<file path="src/rtl/usr_pkg.sv">
// rtl/usr_pkg.sv - mode encoding and helpers shared by the universal shift register and its users
package usr_pkg;

  typedef logic [2:0] mode_t;

  localparam mode_t MODE_HOLD  = 3'b000;
  localparam mode_t MODE_SHL   = 3'b001;
  localparam mode_t MODE_SHR   = 3'b010;
  localparam mode_t MODE_LOAD  = 3'b011;
  localparam mode_t MODE_ROL   = 3'b100;
  localparam mode_t MODE_ROR   = 3'b101;
  localparam mode_t MODE_CLEAR = 3'b110;
  localparam mode_t MODE_RSVD  = 3'b111;

  // Shifts and rotates in either direction all advance the word counter.
  function automatic logic is_shift_op(input mode_t mode);
    return (mode == MODE_SHL) || (mode == MODE_SHR) ||
           (mode == MODE_ROL) || (mode == MODE_ROR);
  endfunction

  // Load and clear both start a fresh word.
  function automatic logic is_restart_op(input mode_t mode);
    return (mode == MODE_LOAD) || (mode == MODE_CLEAR);
  endfunction

endpackage

</file>
<file path="src/rtl/shift_word_counter.sv">
// rtl/shift_word_counter.sv - counts shift/rotate operations and pulses word_done at each full word
module shift_word_counter #(
  parameter int WIDTH = 4,
  parameter int CNT_W = 3
) (
  input  logic             clk,
  input  logic             rst,
  input  logic             step,
  input  logic             clr,
  output logic [CNT_W-1:0] cnt,
  output logic             word_done
);

  localparam logic [CNT_W-1:0] LAST = CNT_W'(WIDTH - 1);

  logic [CNT_W-1:0] cnt_q, cnt_d;
  logic             done_q, done_d;

  // Next count: restart wins over step so a load/clear on the last edge suppresses the pulse.
  always_comb begin
    cnt_d  = cnt_q;
    done_d = 1'b0;
    if (clr) begin
      cnt_d = '0;
    end else if (step) begin
      if (cnt_q == LAST) begin
        cnt_d  = '0;
        done_d = 1'b1;
      end else begin
        cnt_d = cnt_q + CNT_W'(1);
      end
    end
  end

  // Counter and pulse registers; reset discards any partial word.
  always_ff @(posedge clk or negedge rst) begin
    if (!rst) begin
      cnt_q  <= '0;
      done_q <= 1'b0;
    end else begin
      cnt_q  <= cnt_d;
      done_q <= done_d;
    end
  end

  assign cnt       = cnt_q;
  assign word_done = done_q;

endmodule

</file>
<file path="src/rtl/universal_shift_register.sv">
// rtl/universal_shift_register.sv - parametrised shift/rotate/load register with word-complete counter
module universal_shift_register
  import usr_pkg::*;
#(
  parameter int               WIDTH     = 4,
  parameter logic [WIDTH-1:0] RESET_VAL = '0,
  localparam int              CNT_W     = $clog2(WIDTH + 1)
) (
  input  logic             clk,
  input  logic             rst,
  input  logic             en,
  input  mode_t            mode,
  input  logic             sin_r,
  input  logic             sin_l,
  input  logic [WIDTH-1:0] pin,
  output logic [WIDTH-1:0] out,
  output logic             sout_msb,
  output logic             sout_lsb,
  output logic [CNT_W-1:0] shift_cnt,
  output logic             word_done
);

  if (WIDTH < 2 || WIDTH > 32) begin : g_width_check
    $error("universal_shift_register: WIDTH must be in 2..32");
  end

  logic [WIDTH-1:0] out_q, out_d;
  logic             cnt_step;
  logic             cnt_clr;

  // Data path: select the next register value from the operation mode.
  always_comb begin
    out_d = out_q;
    if (en) begin
      case (mode)
        MODE_SHL:   out_d = {out_q[WIDTH-2:0], sin_r};
        MODE_SHR:   out_d = {sin_l, out_q[WIDTH-1:1]};
        MODE_LOAD:  out_d = pin;
        MODE_ROL:   out_d = {out_q[WIDTH-2:0], out_q[WIDTH-1]};
        MODE_ROR:   out_d = {out_q[0], out_q[WIDTH-1:1]};
        MODE_CLEAR: out_d = '0;
        default:    out_d = out_q;
      endcase
    end
  end

  // Counter controls: only enabled edges can step or restart the word.
  always_comb begin
    cnt_step = en && is_shift_op(mode);
    cnt_clr  = en && is_restart_op(mode);
  end

  // Data register; clear goes to zero, only reset restores RESET_VAL.
  always_ff @(posedge clk or negedge rst) begin
    if (!rst) begin
      out_q <= RESET_VAL;
    end else begin
      out_q <= out_d;
    end
  end

  shift_word_counter #(
    .WIDTH (WIDTH),
    .CNT_W (CNT_W)
  ) u_counter (
    .clk       (clk),
    .rst       (rst),
    .step      (cnt_step),
    .clr       (cnt_clr),
    .cnt       (shift_cnt),
    .word_done (word_done)
  );

  assign out      = out_q;
  assign sout_msb = out_q[WIDTH-1];
  assign sout_lsb = out_q[0];

endmodule

</file>
<file path="config.mk">
export PLATFORM = ihp-sg13g2
export DESIGN_NAME = universal_shift_register
export DESIGN_NICKNAME = d
export VERILOG_FILES = /design/src/rtl/usr_pkg.sv /design/src/rtl/shift_word_counter.sv /design/src/rtl/universal_shift_register.sv
export SDC_FILE = /design/constraint.sdc
export NUM_CORES = 1
export LEC_CHECK = 0
export BUFFER_PORTS_ARGS = -buffer_cell sg13g2_buf_4
export CORE_AREA = 24 24 87 90
export DETAILED_ROUTE_END_ITERATION = 6
export DIE_AREA = 0 0 111 114
export GPL_TIMING_DRIVEN = 0
export SLEW_MARGIN = 25
export SYNTH_ARGS = -nofsm -noshare
export SYNTH_HDL_FRONTEND = slang
export SYNTH_SLANG_ARGS = --single-unit
export TNS_END_PERCENT = 30
</file>
<file path="constraint.sdc">
create_clock -name clk -period 1.2 [get_ports clk]
set_input_delay 0.06 -clock clk [delete_from_list [all_inputs] [get_ports clk]]
set_output_delay 0.06 -clock clk [all_outputs]
set_load 0.01 [all_outputs]
</file>
==> metrics.md, run 1 <==
| Metric | Value |
|---|---|
| First-pass GRT wire length | 4168 um |
| Worst skew pair latency | 0.15 ns |
| Share of layout cells above drive strength 1 | 0.2909 |
| Dominant cell type by area after synthesis | dfrbpq_1 |
| Worst Path Class, Setup | reg -> reg |
| Root buf cell | buf_2 |
| Worst Hold Class | in -> async |
| PwrDens | 514.7 nW/um^2 |
| Syn Nets | 93 |
| Sequential area share after synthesis | 0.3339 |
| VDD IR max | 1074 uV |
| Worst R2R Setup Slack | 0.27 ns |
| Util after Layout | 0.4055 |
| Final setup TNS | 0 ns |
| Avg WL per Cell | 23.78 um |
| Worst Skew | 0.00006892 ns |
| Post-route ant nets | 0 |
| DRT Pass-1 Iters | 2 |
| F_max | 1076 MHz |
| Hold_buf cts | 0 |
| Fin crit share | 0.7743 |
| Reg2reg start | u_counter.cnt[0]$_DFFE_PN0P_ |
| CTS Sinks | 8 |
| Via count | 649 |
| Cell Rows | 16 |
| Clock transition at the registers of the reported paths | 0.05 ns |
| Post-Layout Inst Area | 1542 sq um |
| Number of endpoints failing setup at the final stage | 0 |
| Fin. max-slew vios | 0 |
| Setup ws final | 0.2708 ns |
| Chip Height | 114 um |
| Grt ovf | 0 |
| Mapped Cells | 81 |
| Max FO, Critical Path | 8 |
| Reg-to-reg critical path endpoint | u_counter.word_done$_DFF_PN0_ |
| Antenna cells | 0 |
| Syn. warnings | 1 |
| Avg Cell Area, Syn | 14.49 sq um |
| Area contributors post-synth | dfrbpq_1, mux2_1, a21oi_1 |
| Number of vias per cell | 5.900 |
| Initial core utilization | 0.3087 |
| CTS tree | built |
| HPWL Detailed | 2180 um |
| Routed wire length | 2616 um |
| Synth Flop Type | dfrbpq_1 |
| Resize count post-CTS | 0 |
| Final net count | 124 |
| Outcome | finished, final reports clean |
| Final hold vios | 0 |
| Die area | 12,650 sq um |
| Reg2reg path depth | 5 |
| WL Metal4 | 5 um |
| Worst hold slack | 0.1222 ns |
| Mapped Area | 1174 sq um |
| Vias in the first global route | 682 |
| Worst path required time | 1.23 ns |
| Crit start category | register |
| I/O pin cnt | 22 |
| Critical path arrival | 0.96 ns |
| Post-DP Area | 1515 sq um |
| Max-fanout violation count | 0 |
| Setup bufs post-CTS | 0 |
| Tap Cells | 0 |
| RSZ-0062 raised after global routing | false |
| Die width | 111 um |
| Synth Register Bits | 8 |
| Gpl congestion | 0.5417 |
| Maxcap violations | 0 |
| Number of port buffers | 21 |
| DR DRC count | 0 |
| Gr usage total | 0.03024 |
| Metal2 Routed Length | 1221 um |
| DR iter-0 viols | 28 |
| P_leak | 150.5 nW |
| Clock tree buffer depth | 2 |
| Initial antenna violation count | 0 |
| Core ar. | 3803 sq um |
| Largest net degree at the start of global routing | 9 |
| Relative slew slack | 0.9082 |
| CP endpoint kind | register |
| Final min period | 0.9292 ns |
| Area Overhead vs Synth | 31.38% |
| H-tree levels | 1 |
| Metal3 routed WL | 1389 um |
| Num CTS Buffers | 3 |
| Tightest Pin Transition | 0.2302 ns |
| Unique cell type count in the Yosys netlist | 26 |
| Synth top area share | 0.3339 |
| Worst slack at placement | 0.1924 ns |
## report_power, final
part | switching, mW | internal [mW]
sequential | 0.0340 | 0.408
combinational | 0.107 | 0.139
clock | 0.0560 | 0.0494
## synthesized netlist by cell type (3+ instances only)
| cell type | n |
|---|---|
| nand2_1 | 3 |
| buf_1 | 3 |
| a22oi_1 | 4 |
| and3_1 | 4 |
| o21ai_1 | 5 |
| nor2b_1 | 3 |
| a21oi_1 | 7 |
| mux2_1 | 4 |
| nor2_1 | 7 |
| inv_1 | 4 |
| nand3_1 | 5 |
| nand2b_1 | 4 |
| a221oi_1 | 4 |
| dfrbpq_1 | 8 |
## layout by cell type (no fill, tap or decap)
cell | synthesis | layout
a21oi_1 | 7 | 7
a21oi_2 | 2 | 2
a221oi_1 | 4 | 4
a22oi_1 | 4 | 4
and2_1 | 2 | 2
and3_1 | 4 | 4
buf_1 | 3 | 8
buf_16 | 1 | 1
buf_2 | 2 | 5
buf_4 | 1 | 22
dfrbpq_1 | 8 | 8
inv_1 | 4 | 4
mux2_1 | 4 | 4
nand2_1 | 3 | 3
nand2b_1 | 4 | 4
nand3_1 | 5 | 5
nand3b_1 | 1 | 1
nand4_1 | 1 | 1
nor2_1 | 7 | 7
nor2b_1 | 3 | 3
nor3_1 | 2 | 2
nor3_2 | 1 | 1
o21ai_1 | 5 | 5
or2_2 | 1 | 1
or4_1 | 1 | 1
xnor2_1 | 1 | 1
## final cells by class
type	count	area [sq um]
flip-flops and latches	8	391.9
inverters	4	21.77
clock buffers	3	27.22
plain buffers	7	99.79
fillers	248	2261
repair buffers	26	341.1
multi-input cells	62	660.4
## worst max-delay path, cell delays in order (launching register included)
cell,delay (ns)
dfrbpq_1,0.19
buf_2,0.08
buf_1,0.15
nand2_1,0.12
or4_1,0.20
a21oi_1,0.07
## metrics by stage
stage	total power, mW	cells
finish	0.7938	110
global route	0.8372	110
CTS	0.7985	110
detailed placement	0.6965	107
global placement	0.6855	102
floorplan	0.5668	81
## cells by family after synthesis
family,Yosys count,synth area share
mux,4,0.06183
flops,8,0.3339
buf+inv,11,0.1036
simple gates,35,0.2844
compound gates,22,0.2039
xor+xnor,1,0.01237
## how the worst max path moves through the flow
stage,startpoint,endpoint,depth (start not counted)
after CTS,u_counter.cnt[0]$_DFFE_PN0P_,u_counter.word_done$_DFF_PN0_,5
after detailed placement,mode[0],out[2]$_DFFE_PN0P_,7
after global routing,u_counter.cnt[0]$_DFFE_PN0P_,u_counter.word_done$_DFF_PN0_,5
after global placement,mode[1],out[0]$_DFFE_PN0P_,5
after floorplan,u_counter.cnt[0]$_DFFE_PN0P_,u_counter.word_done$_DFF_PN0_,4
final,u_counter.cnt[0]$_DFFE_PN0P_,u_counter.word_done$_DFF_PN0_,5
## per-layer routing
layer   global-route usage  share of wire
Metal5                   0              0
Metal3             0.05286           0.53
Metal4                   0         0.0019
Metal2             0.07019           0.47
## state kept, by name, summed over array words and instances, names as in the netlist
| name | cells |
|---|---|
| u_counter.cnt | 3 |
| out | 4 |
| u_counter.word_done | 1 |
No activity file was read; power rests on OpenSTA's default activity.
==> inputs of run 2 (changes only) <==
- clock period: 1.2 -> 0.8 ns (I/O delays scaled with it)
==> metrics.md, run 2 (same netlist as run 1, synthesis figures left out) <==
| Metric | Value |
|---|---|
| Tap Cells | 0 (unchanged) |
| Maxcap violations | 0 (unchanged) |
| First-pass GRT wire length | 4190 um (was 4168 um) |
| Gr usage total | 0.03032 (was 0.03024) |
| Initial core utilization | 0.3087 (unchanged) |
| VDD IR max | 2355 uV (was 1074 uV) |
| Root buf cell | buf_2 (unchanged) |
| HPWL Detailed | 2180 um (unchanged) |
| Worst path max stage delay | 0.18 ns (was 0.20 ns) |
| Grt ovf | 0 (unchanged) |
| PwrDens | 762.9 nW/um^2 (was 514.7 nW/um^2) |
| F_max | 1369 MHz |
| Clock transition at the registers of the reported paths | 0.05 ns (about the same) |
| Final net count | 128 (was 124) |
| Area Overhead vs Synth | 37.56% (was 31.38%) |
| Tightest Pin Transition | 0.1887 ns (was 0.2302 ns) |
| Fin. max-slew vios | 0 (unchanged) |
| Gpl congestion | 0.5417 (unchanged) |
| Most common cell after layout, fill and taps aside | buf_4 (unchanged) |
| DRT Pass-1 Iters | 4 (was 2) |
| Final hold vios | 0 (unchanged) |
| Worst Hold Class | in -> async (unchanged) |
| Worst path required time | 0.83 ns (was 1.23 ns) |
| Num CTS Buffers | 3 (unchanged) |
| H-tree levels | 1 (unchanged) |
| CP endpoint kind | register (unchanged) |
| Vias in the first global route | 689 (was 682) |
| DR iter-0 viols | 48 (was 28) |
| Antenna cells | 0 (unchanged) |
| Post-route ant nets | 0 (unchanged) |
| Outcome | finished, final reports clean (unchanged) |
| Die width | 111 um (unchanged) |
| Worst skew pair latency | 0.15 ns (about the same) |
| Share of layout cells above drive strength 1 | 0.3509 (was 0.2909) |
| Number of vias per cell | 5.991 (was 5.900) |
| CP most frequent cell | buf_4 |
| Core ar. | 3803 sq um (unchanged) |
| Max FFs per register | 4 (unchanged) |
| DR DRC count | 0 (unchanged) |
| Util after Layout | 0.4246 (was 0.4055) |
| Max FO, Critical Path | 8 (unchanged) |
| Via count | 683 (was 649) |
| Number of endpoints failing setup at the final stage | 0 (unchanged) |
| Cell Rows | 16 (unchanged) |
| Cell chain of the critical path | buf_4, buf_16, buf_4, and3_1, nor3_2, buf_1, nor2_1, a21oi_1 (was buf_2, buf_1, nand2_1, or4_1, a21oi_1) |
| P_leak | 146.7 nW (was 150.5 nW) |
| Crit start category | primary input (was register) |
| Clock tree buffer depth | 2 (unchanged) |
| RSZ-0062 raised after global routing | false (unchanged) |
| Number of port buffers | 21 (unchanged) |
| Worst hold slack | 0.1023 ns (was 0.1222 ns) |
| Routed wire length | 2659 um (was 2616 um) |
| Most frequent cells in the layout | buf_4, buf_1, nor2_1, a21oi_1, dfrbpq_1 (was buf_4, buf_1, dfrbpq_1) |
| Tot Pwr | 1.232 mW (was 0.7938 mW) |
| Fillers | 249 (was 248) |
| CTS Sinks | 8 (unchanged) |
| Initial antenna violation count | 0 (unchanged) |
| CTS tree | built (unchanged) |
| Chip Height | 114 um (unchanged) |
| Max-fanout violation count | 0 (unchanged) |
| Slowest-stage cell, CP | nor3_2 (was or4_1) |
| Worst Skew | 0.00006788 ns (was 0.00006892 ns) |
| Final min period | 0.7304 ns |
| Fin crit share | 0.9130 |
| I/O pin cnt | 22 (unchanged) |
| Worst Path Class, Setup | in -> reg (was reg -> reg) |
| Relative slew slack | 0.9247 (was 0.9082) |
| Critical path arrival | 0.76 ns (was 0.96 ns) |
| Largest net degree at the start of global routing | 9 (unchanged) |
| Die area | 12,650 sq um (unchanged) |
| Avg WL per Cell | 23.32 um (was 23.78 um) |
run 2: cell types whose count changed in the layout (fill, tap and decap cells not counted), sizes merged:
cell / change
buf: +4
run 2: cell type report:
class	count	area [sq um]	share of cell area
plain buffers	6	90.72	0.05618
repair buffers	31	402.8	0.2494
flip-flops and latches	8	395.5	0.2449
clock buffers	3	27.22	0.01685
inverters	4	21.77	0.01348
multi-input cells	62	676.8	0.4191
run 2: worst paths after layout:
kind | startpoint | to | slack, ns | cells after the start
max | mode[0] | out[3]$_DFFE_PN0P_ | 0.07 | 8
min | rst | out[1]$_DFFE_PN0P_ | 0.10 | 1
max reg2reg | u_counter.cnt[0]$_DFFE_PN0P_ | u_counter.word_done$_DFF_PN0_ | 0.07 | 4
min reg2reg | u_counter.cnt[2]$_DFFE_PN0P_ | u_counter.cnt[2]$_DFFE_PN0P_ | 0.29 | 2
max in group asynchronous | rst | u_counter.cnt[1]$_DFFE_PN0P_ | 0.68 | 1
min in group clk | mode[0] | out[1]$_DFFE_PN0P_ | 0.15 | 4
run 2: routing by layer:
layer | track usage | wire (um) | vias up
Metal2 | 0.07057 | 1251 | 310
Metal1 | - | - | 363
Metal3 | 0.05286 | 1380 | 10
Metal4 | 0 | 27 | 0
Metal5 | 0 | 0 | -
run 2: worst max-delay path: cells and delay by family:
kind                   cells  cell delay, ns
and+or+nand+nor            3            0.31
AOI/OAI and AO/OA          1            0.06
buffers and inverters      4            0.35
run 2: timing repair:
item,CTS,global route
pin swaps,1,3
gates cloned,0,0
setup buffers,3,2
hold buffers,0,0
resized for setup,5,7
endpoints found under the setup margin,6,7
run 2: report_power, final:
group	total (mW)	switching (mW)	internal, mW
sequential	0.673	0.0562	0.617
combinational	0.403	0.167	0.236
clock	0.156	0.0822	0.0740
run 2: through the flow:
stage,setup WS (ns),instance area (sq um),cells,TNS [ns]
6_report,0.06964,1615,114,0
5_1_grt,0.01451,1615,114,0
4_1_cts,0.006214,1589,113,0
3_5_place_dp,-0.1876,1515,107,-0.9526
3_3_place_gp,-0.04084,1479,102,-0.07375
2_1_floorplan,0.04538,1174,81,0
==> inputs of run 3 (changes only) <==
- CELL_PAD_IN_SITES_DETAIL_PLACEMENT: unset -> 1
- CELL_PAD_IN_SITES_GLOBAL_PLACEMENT: unset -> 1
- PLACE_DENSITY_LB_ADDON: unset -> 0.1
==> metrics.md, run 3 (same netlist as run 1, synthesis figures left out) <==
| Metric | Value |
|---|---|
| Gr usage total | 0.03468 (was 0.03032) |
| Non-filler instance count after layout | 116 (was 114) |
| Relative slew slack | 0.9137 (was 0.9247) |
| Metal3 routed WL | 1390 um (was 1380 um) |
| Num CTS Buffers | 3 (unchanged) |
| Area Overhead vs Synth | 39.72% (was 37.56%) |
| Worst Path Class, Setup | in -> reg (unchanged) |
| Tap Cells | 0 (unchanged) |
| DR DRC count | 0 (unchanged) |
| Outcome | finished, final reports clean (unchanged) |
| Most frequent cells in the layout | buf_4, buf_1, buf_2, a21oi_1, dfrbpq_1 (was buf_4, buf_1, nor2_1, a21oi_1, dfrbpq_1) |
| Share of layout cells above drive strength 1 | 0.3621 (was 0.3509) |
| I/O pin cnt | 22 (unchanged) |
| RSZ-0062 raised after global routing | true (was false) |
| Post-route ant nets | 0 (unchanged) |
| CTS Sinks | 8 (unchanged) |
| Grt ovf | 0 (unchanged) |
| Hold_buf cts | 0 (unchanged) |
| Cell chain of the critical path | buf_4, buf_16, buf_8, and3_1, nor3_2, buf_2, nor2_2, a21oi_1 (was buf_4, buf_16, buf_4, and3_1, nor3_2, buf_1, nor2_1, a21oi_1) |
| VDD IR max | 2979 uV (was 2355 uV) |
| Final min period | 0.7598 ns (was 0.7304 ns) |
| Final hold vios | 0 (unchanged) |
| WL Metal4 | 0 um (was 27 um) |
| Max FFs per register | 4 (unchanged) |
| Max-fanout violation count | 0 (unchanged) |
| Placed instance count | 107 (unchanged) |
| Worst skew pair latency | 0.15 ns (about the same) |
| FF+latch area | 395.5 sq um (unchanged) |
| Die width | 111 um (unchanged) |
| Clock tree buffer depth | 2 (unchanged) |
| Worst Skew | 0.0001587 ns (was 0.00006788 ns) |
| CP endpoint kind | register (unchanged) |
| First-pass GRT wire length | 4795 um (was 4190 um) |
| Setup ws final | 0.04023 ns (was 0.06964 ns) |
| Crit path launch | mode[0] (unchanged) |
| Antenna cells | 0 (unchanged) |
| Via count | 672 (was 683) |
| Fin. max-slew vios | 0 (unchanged) |
| Die area | 12,650 sq um (unchanged) |
| Chip Height | 114 um (unchanged) |
| Worst slack at placement | -0.2252 ns (was -0.1876 ns) |
| Number of endpoints failing setup at the final stage | 0 (unchanged) |
| Reg2reg start | u_counter.cnt[0]$_DFFE_PN0P_ (unchanged) |
| Critical path arrival | 0.79 ns (was 0.76 ns) |
| Tot Pwr | 1.244 mW (was 1.232 mW) |
| Slowest-stage cell, CP | nor3_2 (unchanged) |
| Number of vias per cell | 5.793 (was 5.991) |
| Maxcap violations | 0 (unchanged) |
| CTS tree | built (unchanged) |
| Initial core utilization | 0.3087 (unchanged) |
| Worst path max stage delay | 0.21 ns (was 0.18 ns) |
| DR iter-0 viols | 24 (was 48) |
| Multi-input logic area | 675.0 sq um (was 676.8 sq um) |
| Crit path buffers/inverters | 4 (unchanged) |
| Metal2 Routed Length | 1595 um (was 1251 um) |
| Tightest Pin Transition | 0.2163 ns (was 0.1887 ns) |
| Routed wire length | 2986 um (was 2659 um) |
| H-tree levels | 1 (unchanged) |
| Max FO, Critical Path | 8 (unchanged) |
| Number of port buffers | 21 (unchanged) |
| Root buf cell | buf_2 (unchanged) |
| HPWL Detailed | 2363 um (was 2180 um) |
| DRT Pass-1 Iters | 4 (unchanged) |
| Gpl congestion | 0.5211 (was 0.5417) |
| Fin crit share | 0.9497 (was 0.9130) |
| PwrDens | 758.3 nW/um^2 (was 762.9 nW/um^2) |
| Initial antenna violation count | 0 (unchanged) |
| Vias in the first global route | 744 (was 689) |
| Worst path required time | 0.83 ns (about the same) |
| Final net count | 130 (was 128) |
| Largest net degree at the start of global routing | 9 (unchanged) |
| Fillers | 276 (was 249) |
| Clock transition at the registers of the reported paths | 0.05 ns (about the same) |
| Most common cell after layout, fill and taps aside | buf_4 (unchanged) |
| Cell Rows | 16 (unchanged) |
| Avg WL per Cell | 25.74 um (was 23.32 um) |
| Top cell family by delay on the critical path | buffers and inverters (unchanged) |
| Worst hold slack | 0.1058 ns (was 0.1023 ns) |
| F_max | 1316 MHz (was 1369 MHz) |
| Crit start category | primary input (unchanged) |
| Core ar. | 3803 sq um (unchanged) |
| Worst Hold Class | in -> async (unchanged) |
| P_leak | 137.1 nW (was 146.7 nW) |
-- run 3: changes by cell type in the layout (fill, tap and decap cells not counted) --
cell and delta:
a21oi_1 +1, a21oi_2 -1, buf_2 +2, buf_4 -1, buf_8 +1, nor2_1 -1, nor2_2 +1
-- run 3: cell type report --
type                    count  area share
multi-input cells          62      0.4115
plain buffers               6     0.05531
repair buffers             33      0.2622
flip-flops and latches      8      0.2411
inverters                   4     0.01327
clock buffers               3     0.01659
-- run 3: stage by stage --
step | setup TNS (ns) | utilization | cell area, sq um
final | 0 | 0.4313 | 1640
after global placement | -0.1388 | 0.3888 | 1479
after CTS | -0.01718 | 0.4232 | 1609
after floorplan | 0 | - | 1174
after global routing | -0.005354 | 0.4313 | 1640
after detailed placement | -1.098 | 0.3984 | 1515
-- run 3: layer usage --
layer,GRT usage,share of wire
Metal5,0,0
Metal4,0,0
Metal3,0.05598,0.47
Metal2,0.08677,0.53
-- run 3: path summary, 6_finish.rpt --
path                       slack [ns]  cells after the start                            to
setup / recovery                 0.04                      8            out[0]$_DFFE_PN0P_
hold / removal                   0.11                      1            out[1]$_DFFE_PN0P_
setup reg to reg                 0.07                      4  u_counter.cnt[2]$_DFFE_PN0P_
hold reg to reg                  0.29                      2  u_counter.cnt[2]$_DFFE_PN0P_
max in group asynchronous        0.67                      1  u_counter.cnt[2]$_DFFE_PN0P_
min in group clk                 0.15                      4  u_counter.cnt[1]$_DFFE_PN0P_
-- run 3: where the power goes --
group	total (mW)	internal, mW	switching (mW)
combinational	0.413	0.242	0.171
clock	0.158	0.0741	0.0840
sequential	0.672	0.617	0.0558
total	1.24	0.933	0.311
-- run 3: what timing repair did --
item | in CTS | in global routing
setup buffers | 6 | 1
pin swaps | 1 | 4
gates resized for setup | 5 | 9
setup endpoints to repair | 7 | 8
